[config.mk]
export PLATFORM = asap7
export DESIGN_NAME = syndrome_calc
export DESIGN_NICKNAME = d
export VERILOG_FILES = /design/src/rtl/bch_pkg.sv /design/src/rtl/gf_mul_alpha_const.sv /design/src/rtl/syndrome_calc.sv
export SDC_FILE = /design/constraint.sdc
export NUM_CORES = 1
export LEC_CHECK = 0
export ABC_AREA = 1
export BUFFER_PORTS_ARGS = -buffer_cell BUFx2_ASAP7_75t_R
export CORE_AREA = 3 3 16.8 17
export CORNER = TC
export DETAILED_ROUTE_END_ITERATION = 7
export DIE_AREA = 0 0 19.8 20
export PLACE_DENSITY = 0.89
export SLEW_MARGIN = 10
export SYNTH_ARGS = -nofsm -noshare
export SYNTH_HDL_FRONTEND = slang
export SYNTH_SLANG_ARGS = --single-unit
[constraint.sdc]
# times in ps, capacitances in fF
create_clock -name i_clk -period 486 [get_ports i_clk]
set_input_delay 24.3 -clock i_clk [delete_from_list [all_inputs] [get_ports i_clk]]
set_output_delay 24.3 -clock i_clk [all_outputs]
set_load 2 [all_outputs]
[src/rtl/bch_pkg.sv]
// Shared BCH definitions: code select encodings, field sizes, code lengths,
// primitive polynomials, syndrome FSM states and a multiply-by-alpha helper.
package bch_pkg;

    typedef enum logic [1:0] {
        CODE_63   = 2'b00,
        CODE_255  = 2'b01,
        CODE_1023 = 2'b10,
        CODE_RSVD = 2'b11
    } code_t;

    localparam int unsigned M_63   = 6;
    localparam int unsigned M_255  = 8;
    localparam int unsigned M_1023 = 10;
    localparam int unsigned M_MAX  = 10;

    localparam int unsigned N_63   = 63;
    localparam int unsigned N_255  = 255;
    localparam int unsigned N_1023 = 1023;

    // Full polynomials including the x^m term
    localparam logic [10:0] POLY_63   = 11'h043;
    localparam logic [10:0] POLY_255  = 11'h11D;
    localparam logic [10:0] POLY_1023 = 11'h409;

    typedef enum logic [1:0] {
        ST_IDLE  = 2'd0,
        ST_ACCUM = 2'd1,
        ST_DONE  = 2'd2
    } state_t;

    // Multiply a field element by alpha; operands are LSB-aligned in M_MAX bits
    function automatic logic [M_MAX-1:0] gf_mul_alpha(code_t code, logic [M_MAX-1:0] a);
        logic [M_MAX-1:0] y;
        case (code)
            CODE_63:  y = {4'b0, a[4:0], 1'b0} ^ (a[5] ? {4'b0, POLY_63[5:0]} : 10'd0);
            CODE_255: y = {2'b0, a[6:0], 1'b0} ^ (a[7] ? {2'b0, POLY_255[7:0]} : 10'd0);
            default:  y = {a[8:0], 1'b0} ^ (a[9] ? POLY_1023[9:0] : 10'd0);
        endcase
        return y;
    endfunction

    function automatic logic [9:0] last_idx(code_t code);
        logic [9:0] n;
        case (code)
            CODE_63:  n = 10'(N_63 - 1);
            CODE_255: n = 10'(N_255 - 1);
            default:  n = 10'(N_1023 - 1);
        endcase
        return n;
    endfunction

endpackage

[src/rtl/gf_mul_alpha_const.sv]
// Combinational multiply by the constant alpha^J in the field chosen by i_code.
module gf_mul_alpha_const
    import bch_pkg::*;
#(
    parameter int J = 1
) (
    input  code_t            i_code,
    input  logic [M_MAX-1:0] i_a,
    output logic [M_MAX-1:0] o_y
);

    logic [M_MAX-1:0] acc;

    always_comb begin
        acc = i_a;
        for (int k = 0; k < J; k++) begin
            acc = gf_mul_alpha(i_code, acc);
        end
    end

    assign o_y = acc;

endmodule

[src/rtl/syndrome_calc.sv]
// Serial BCH syndrome calculator (Horner's rule, one hard bit per cycle).
// Optional macro SYND_ZERO_FLAG_EN builds the all-syndromes-zero flag on o_zero.
module syndrome_calc
    import bch_pkg::*;
#(
    parameter int NUM_SYND = 8
) (
    input  logic       i_clk,
    input  logic       i_rst_n,
    input  logic [1:0] i_code,
    input  logic       i_start,
    input  logic       i_bit,
    input  logic       i_bit_valid,
    output logic       o_busy,
    output logic [9:0] o_S1,
    output logic [9:0] o_S2,
    output logic [9:0] o_S3,
    output logic [9:0] o_S4,
    output logic [9:0] o_S5,
    output logic [9:0] o_S6,
    output logic [9:0] o_S7,
    output logic [9:0] o_S8,
    output logic       o_valid,
    output logic       o_zero,
    output logic [1:0] o_dbg_state
);

    // i_bit_valid has no ready: a bit is taken on every cycle it is high while
    // in ACCUM, or alongside an accepted i_start (then it is r(n-1)).

    state_t     state_q, state_d;
    code_t      code_q, code_d;
    logic [9:0] cnt_q, cnt_d;
    logic [9:0] synd_q [8];
    logic [9:0] synd_d [8];
    logic [9:0] mul_out [8];
    logic       start_ok;
    logic       wide_en;

    assign start_ok = i_start && (code_t'(i_code) != CODE_RSVD);
    assign wide_en  = (code_q == CODE_1023);

    for (genvar g = 0; g < 8; g++) begin : g_synd
        if (g < NUM_SYND) begin : g_on
            gf_mul_alpha_const #(.J(g + 1)) u_mul (
                .i_code (code_q),
                .i_a    (synd_q[g]),
                .o_y    (mul_out[g])
            );
        end else begin : g_off
            assign mul_out[g] = '0;
        end
    end

    always_comb begin
        state_d = state_q;
        code_d  = code_q;
        cnt_d   = cnt_q;
        synd_d  = synd_q;
        if (start_ok) begin
            state_d = ST_ACCUM;
            code_d  = code_t'(i_code);
            cnt_d   = i_bit_valid ? 10'd1 : 10'd0;
            // Cleared registers make the first Horner step just the bit itself
            for (int j = 0; j < 8; j++) begin
                synd_d[j] = (j < NUM_SYND) ? {9'b0, i_bit_valid & i_bit} : 10'd0;
            end
        end else begin
            case (state_q)
                ST_ACCUM: begin
                    if (i_bit_valid) begin
                        for (int j = 0; j < 8; j++) begin
                            if (j < NUM_SYND) synd_d[j] = mul_out[j] ^ {9'b0, i_bit};
                        end
                        if (cnt_q == last_idx(code_q)) begin
                            state_d = ST_DONE;
                            cnt_d   = '0;
                        end else begin
                            cnt_d = cnt_q + 10'd1;
                        end
                    end
                end
                ST_DONE: state_d = ST_IDLE;
                default: state_d = ST_IDLE;
            endcase
        end
    end

    always_ff @(posedge i_clk or negedge i_rst_n) begin
        if (!i_rst_n) begin
            state_q <= ST_IDLE;
            code_q  <= CODE_63;
            cnt_q   <= '0;
            for (int j = 0; j < 8; j++) synd_q[j] <= '0;
        end else begin
            state_q <= state_d;
            code_q  <= code_d;
            cnt_q   <= cnt_d;
            for (int j = 0; j < 8; j++) synd_q[j] <= synd_d[j];
        end
    end

    assign o_busy      = (state_q == ST_ACCUM);
    assign o_valid     = (state_q == ST_DONE);
    assign o_dbg_state = state_q;

    assign o_S1 = synd_q[0];
    assign o_S2 = synd_q[1];
    assign o_S3 = synd_q[2];
    assign o_S4 = synd_q[3];
    // The short codes only define S1..S4
    assign o_S5 = wide_en ? synd_q[4] : 10'd0;
    assign o_S6 = wide_en ? synd_q[5] : 10'd0;
    assign o_S7 = wide_en ? synd_q[6] : 10'd0;
    assign o_S8 = wide_en ? synd_q[7] : 10'd0;

`ifdef SYND_ZERO_FLAG_EN
    logic all_zero;

    always_comb begin
        all_zero = 1'b1;
        for (int j = 0; j < 8; j++) begin
            if ((j < 4 || wide_en) && synd_q[j] != 10'd0) all_zero = 1'b0;
        end
    end

    assign o_zero = o_valid && all_zero;
`else
    assign o_zero = 1'b0;
`endif

endmodule

==> results of run 1 <==
==> stage by stage <==
step                cell area, sq um  utilization  setup WS (ps)  power, mW  cells
detailed placement               124        0.665           64.4      0.822   1152
global route                     126        0.678           48.0      0.996   1175
finish                           126        0.678           35.3      0.960   1175
floorplan                        116            -            128      0.756    993
global placement                 124        0.665           70.0      0.812   1152
CTS                              126        0.678           64.9      0.958   1175
==> worst max path at each step <==
| stage | startpoint | endpoint | slack [ps] | cells past startpoint |
|---|---|---|---|---|
| finish | code_q[1] | synd_q[5] | 35 | 10 |
| global route | code_q[1] | synd_q[5] | 48 | 10 |
| detailed placement | code_q[1] | synd_q[5] | 64 | 10 |
| global placement | code_q[1] | synd_q[5] | 70 | 10 |
| CTS | code_q[1] | synd_q[5] | 65 | 10 |
| floorplan | code_q[0] | synd_q[13] | 128 | 12 |
==> area by class of cell <==
type,instances,area (sq um)
multi-input cells,621,66.6
clock inverters,7,1.01
flip-flops and latches,94,35.6
fillers,989,59.9
tie cells,95,4.16
inverters,135,6.04
clock buffers,9,0.919
repair buffers,114,8.69
well taps,100,2.92
==> timing repair <==
item / 4_1_cts / 5_1_grt
setup endpoints to repair: 0 / 0
hold buffers: 7 / 0
endpoints found under the hold margin: 34 / 0
==> metal layers <==
layer,global-route usage,vias up
M4,0.0274,90
M5,0.0182,2
M6,0,0
M7,0,-
M1,-,3216
M3,0.168,740
M2,0.166,4706
==> cells by family (layout without fill, tap and decap cells) <==
group	after synthesis	after routing	synth area share
and+or+nand+nor	299	299	0.249
AOI/OAI and AO/OA	251	251	0.243
buffers and inverters	183	265	0.0878
DFF	94	94	0.318
xor gates and xnor gates	71	71	0.102
other	2	95	0.000780
==> worst register-to-register path: stages, from the launching register on <==
cell and delay, ps:
DFFASRHQNx1 80, BUFx6f 36, INVx2 15, BUFx3 62, AOI21x1 82, XOR2x1 41, NOR2x2 19, AOI21x1 20
XOR2x1 39, AND2x2 27, OAI21x1 12
==> report_power, final <==
group	internal [mW]	switching, mW	total, mW
sequential	0.199	0.0475	0.246
combinational	0.254	0.322	0.576
clock	0.0438	0.0940	0.138
==> sequential cells by signal, summed over array words and instances, names as in the netlist <==
| signal | flops |
|---|---|
| synd_q | 40 |
| cnt_q | 10 |
| o_S1 | 10 |
| o_S2 | 10 |
| o_S3 | 10 |
| o_S4 | 10 |
| code_q | 2 |
| o_dbg_state | 2 |
==> synthesized netlist by cell type, types with 2 or more instances <==
| library cell | number |
|---|---|
| AOI22x1 | 7 |
| OR3x1 | 17 |
| AND3x1 | 45 |
| AOI21x1 | 27 |
| DFFASRHQNx1 | 94 |
| NAND2x2 | 4 |
| OAI22x1 | 7 |
| NOR2x2 | 7 |
| NAND3x1 | 11 |
| AO21x1 | 80 |
| INVx1 | 130 |
| BUFx2 | 42 |
| BUFx3 | 4 |
| XNOR2x2 | 11 |
| AO22x1 | 5 |
| XOR2x2 | 58 |
| AO32x1 | 53 |
| NAND2x1 | 65 |
| OA21x2 | 14 |
| AND2x2 | 38 |
| OR2x2 | 16 |
| NOR2x1 | 90 |
| NOR3x1 | 5 |
| INVx2 | 4 |
| XOR2x1 | 2 |
| OAI21x1 | 58 |
==> reports/metrics.yaml, run 1 <==
status: "completed"
min_period_ps: 451
final_cell_mix: "130 x INVx1, 96 x BUFx2, 94 x DFFASRHQNx1, 94 x TIEHIx1, 90 x NOR2x1"
peakVddDrop_mv: 3.18
cp_data_arrival_time_ps: 502
rr_worst_depth: 10
hp-class: "in2async"
first_pass_iters: 4
fmax_mhz: 2220
routed_wl_um: 2620
crit_type: "reg2reg"
worstSetupEndpointType: "flip-flop"
setup_viol: 0
port_buffers: 90
ant_nets: 0
yosysWarnings: 1
clock_path_buffers: 2
grt_setup_unrepaired: "no"
grt_pass1_vias: 7987
drive_gt1_frac: 0.263
async_flop_share: 1.00
cts_tree: "built"
seq_area_frac_synth: 0.318
post-route-drc-count: 0
synth_top_area_cell: "DFFASRHQNx1"
ios: 92
p_leak_nw: 99.1
area.growth.synth_to_final_pct: 12.3
m4_length_um: 394
worst_pin_slew_ps: 246
antenna-diode-count: 0
hold_slack_ps: 2.59
drt-m2-wl_um: 820
yosysUniqueCellTypes: 32
ys_ff_latch: 94
syn_avg_cell_area_sq_um: 0.125
h-tree-depth: 3
crit_chain: "BUFx6f -> INVx2 -> BUFx3 -> AOI21x1 -> XOR2x1 -> NOR2x2 -> AOI21x1 -> XOR2x1 -> AND2x2 -> OAI21x1"
grt_pass1_wl_um: 4110
rows: 50
crit_fanout: 63
die-area_sq_um: 396
vias_per_cell: 7.45
die_y_um: 20
nNetsFinal: 1077
critPathMaxStageDelay_ps: 80
gr-total-overflow: 0
r2r_setup_slack_ps: 35
start_util: 0.604
finClkSkew_ps: 5.15
crit_slowest_cell: "DFFASRHQNx1"
relSlewSlack: 0.232
place.gp.congestion: 0.578
die_x_um: 19.8
grt_max_degree: 76
p_per_area_nw_per_um2: 7620
cp.buffers_inverters: 3
cp_top_family: "buffers and inverters"
r2r-start: "code_q[1]"
core_area_sq_um: 186
hpwl_um: 1970
start_kind: "flip-flop"
syn_area_sq_um: 112
cts_setup_buffers: 0
final_common_cell: "INVx1"
required_ps: 537
cts_buffers: 9
clk_latency_ps: 69
slew_violations: 0
final_hold_viol_count: 0
num_vias: 8754
reg2reg_to: "synd_q[5]"
synthCells: 900
wl_per_cell_um: 2.23
cts_root_buffer: "BUFx4"
cts.sinks: 94
fin_setup_tns_ps: 0
wl_m3_um: 1340
cts_resized: 0
synth_top_cells_by_area: "DFFASRHQNx1 32%, XOR2x2 8.3%, NOR2x1 7.0%, AO21x1 6.2%, OAI21x1 6.0%"
path_clk_slew_ps: 34
ys.flop_type: "DFFASRHQNx1"
finalCritPeriodShare: 0.927
grt_usage: 0.0786
drtIter0Drc: 154
cap_violations: 0
yosysTopAreaCellShare: 0.318
Note: power is estimated with default switching activity, not from simulation.
==> inputs of run 2 (changes only) <==
--- a/config.mk
+++ b/config.mk
@@ -7,12 +7,14 @@
 export LEC_CHECK = 0
 export ABC_AREA = 1
 export BUFFER_PORTS_ARGS = -buffer_cell BUFx2_ASAP7_75t_R
-export CORE_AREA = 3 3 16.8 17
+export CORE_AREA = 3 3 18.3 18.5
 export CORNER = TC
 export DETAILED_ROUTE_END_ITERATION = 7
-export DIE_AREA = 0 0 19.8 20
-export PLACE_DENSITY = 0.89
+export DIE_AREA = 0 0 21.3 21.5
+export PLACE_DENSITY = 0.88
 export SLEW_MARGIN = 10
 export SYNTH_ARGS = -nofsm -noshare
 export SYNTH_HDL_FRONTEND = slang
+export SYNTH_HIERARCHICAL = 1
+export SYNTH_MINIMUM_KEEP_SIZE = 0
 export SYNTH_SLANG_ARGS = --single-unit
==> run 2 against run 1 <==
Net effect: routed wire length grew 2.6%; clock power shrank 4%; combinational power is essentially flat; via count grew 5.3%; global-route usage shrank 0.78 points; cell area grew 16%; core utilization shrank 4.1 points; cell count grew 13%; maximum frequency grew 4.3%; clock skew grew 0.50 ps.
==> reports/metrics.yaml, run 2 <==
h-tree-depth: 3  # unchanged
startpoint: "code_q[1]"
syn_avg_cell_area_sq_um: 0.126  # +1.1%
nNetsFinal: 1223  # +14%
die-area_sq_um: 458  # +16%
yosysWarnings: 40  # +39
seq_area_frac_synth: 0.259  # -0.0584
drtIter0Drc: 126  # -18%
grt_setup_unrepaired: "no"
slew_violations: 0  # unchanged
ys.flop_type: "DFFASRHQNx1"
r2r-start: "code_q[1]"
grt_pass1_vias: 8494  # +6.3%
start_kind: "flip-flop"
antenna-diode-count: 0  # unchanged
finClkSkew_ps: 5.65  # +0.504 ps
ios: 92  # unchanged
fill_cells: 1191  # +20%
crit_slowest_cell: "DFFASRHQNx1"
regMostFlops: "synd_q"
vias_per_cell: 6.92  # -7.2%
post-route-drc-count: 0  # unchanged
cp.buffers_inverters: 2  # -1
grt_pass1_wl_um: 4320  # +5.3%
drive_gt1_frac: 0.329  # +0.0654
clk_latency_ps: 69  # about the same
multiInputGateArea_sq_um: 83.9  # +26%
final_common_cell: "INVx1"
layout_setup_ws_ps: 53.9  # +18.6 ps
status: "completed"
fmax_mhz: 2310  # +4.3%
cts_root_buffer: "BUFx4"
numPlacedInstances: 1308  # +14%
grt_max_degree: 72  # -5.3%
routed_wl_um: 2690  # +2.6%
crit_chain: "INVx4 -> NOR2x2 -> NAND2x2 -> INVx1 -> NAND2x1 -> AOI21x1 -> NOR2x2 -> AND2x2 -> OAI22x1 -> AO21x1 -> XOR2x2 -> AO21x1 -> AO21x1"
ant_nets: 0  # unchanged
cts_tree: "built"
gr-total-overflow: 0  # unchanged
grt_usage: 0.0708  # -0.00777
hp-class: "in2async"
yosysTopAreaCellShare: 0.259  # -0.0584
p_leak_nw: 123  # +24%
port_buffers: 90  # unchanged
die_y_um: 21.5  # +7.5%
relSlewSlack: 0.109  # -0.123
largest_reg_flops: 40  # unchanged
cap_violations: 0  # unchanged
finalCritPeriodShare: 0.889  # -0.0382
crit_fanout: 20  # -68%
r2r_setup_slack_ps: 54  # +19 ps
total_power_uw: 919  # -4.3%
core_area_sq_um: 230  # +24%
setup_viol: 0  # unchanged
num_vias: 9214  # +5.3%
cp_top_family: "simple AND/OR/NAND/NOR gates"
cts.sinks: 94  # unchanged
worst_pin_slew_ps: 285  # +39.3 ps
synth_top_cells_by_area: "DFFASRHQNx1 26%, AO22x2 7.4%, OAI21x1 6.2%, INVx1 5.5%, NAND2x1 5.3%"
required_ps: 535  # -2 ps
worstSetupEndpointType: "flip-flop"
area.growth.synth_to_final_pct: 6.60
die_x_um: 21.3  # +7.6%
ys_ff_latch: 94  # unchanged
clock_path_buffers: 2  # unchanged
place.gp.congestion: 0.568  # -1.7%
rr_worst_depth: 13  # +3
cts_setup_buffers: 0  # unchanged
path_clk_slew_ps: 30  # -4 ps
yosysUniqueCellTypes: 40  # +25%
async_flop_share: 1.00  # unchanged
yosysMostFrequentCell: "INVx1"
cp-endpoint: "synd_q[0]"
final_hold_viol_count: 0  # unchanged
hpwl_um: 2070  # +5.3%
cp_data_arrival_time_ps: 481  # -21 ps
synthCells: 1091  # +21%
synth_top_area_cell: "DFFASRHQNx1"
rows: 56  # +12%
crit_top_cell: "AO21x1"
critPathMaxStageDelay_ps: 81  # about the same
syn_area_sq_um: 137  # +23%
final_cells: 1332  # +13%
reg2reg_to: "synd_q[0]"
start_util: 0.597  # -0.00639
crit_type: "reg2reg"
p_per_area_nw_per_um2: 6270  # -18%
regArea_sq_um: 35.6  # unchanged
path_depth: 13  # +3
peakVddDrop_mv: 2.13  # -33%
pre_cts_slack_ps: 65.0  # +0.660 ps
fin_setup_tns_ps: 0  # unchanged
wl_per_cell_um: 2.02  # -9.5%
synthTopCellsByCount: "173 x INVx1, 94 x DFFASRHQNx1, 84 x NAND2x1"
min_period_ps: 432  # -18.6 ps
cts_buffers: 9  # unchanged
final_cell_mix: "171 x INVx1, 98 x BUFx2, 94 x DFFASRHQNx1, 94 x TIEHIx1, 84 x NAND2x1"
first_pass_iters: 5  # +1
run 2: repair_timing:
item,in CTS,in global routing
hold buffers,7,2
endpoints found under the hold margin,24,5
gates resized for setup,0,0
run 2: stage by stage:
step | hold slack [ps] | utilization | instance area [sq um]
floorplan | 3.14 | - | 142
global placement | 63.5 | 0.626 | 144
detailed placement | 63.7 | 0.626 | 144
CTS | 4.53 | 0.636 | 146
global route | 10.9 | 0.637 | 147
finish | 1.25 | 0.637 | 147
run 2: worst min path at each step:
stage                   start         end  depth (start not counted)
global route          i_rst_n  synd_q[26]                          3
global placement    i_code[0]   code_q[0]                          3
CTS                   i_start   code_q[0]                          4
detailed placement  i_code[0]   code_q[0]                          3
floorplan             i_rst_n    cnt_q[0]                          0
finish                i_rst_n  synd_q[26]                          3
run 2: cells by family (layout without fill, tap and decap cells):
| logic type | after synthesis | after routing | synth area share |
|---|---|---|---|
| AND/OR/NAND/NOR | 366 | 366 | 0.282 |
| buffers and inverters | 285 | 321 | 0.130 |
| AO/OA/AOI/OAI | 257 | 257 | 0.224 |
| flip-flops | 94 | 94 | 0.259 |
| XOR/XNOR | 87 | 87 | 0.104 |
| other | 2 | 95 | 0.000636 |
run 2: report_power, final:
group          total [mW]  internal [mW]  switching (mW)
clock network       0.133         0.0486          0.0849
registers           0.207          0.193          0.0138
logic               0.579          0.243           0.335
run 2: layout make-up:
| class | count | area share |
|---|---|---|
| sequential | 94 | 0.243 |
| clock buffer | 10 | 0.00766 |
| clock inverter | 5 | 0.00497 |
| timing repair buffer | 111 | 0.0577 |
| tap | 112 | 0.0223 |
| inverter | 195 | 0.0636 |
| tie | 95 | 0.0284 |
| multi-input combinational | 710 | 0.572 |
run 2: metal layers:
| metal | global-route usage | wire, um |
|---|---|---|
| M7 | 0 | 0 |
| M3 | 0.145 | 1350 |
| M2 | 0.162 | 963 |
| M5 | 0.0139 | 52 |
| M6 | 0 | 0 |
| M4 | 0.0221 | 322 |
run 2: worst min-delay path, cell delays in order:
cell,delay [ps]
BUFx2,13
BUFx2,16
BUFx3,61
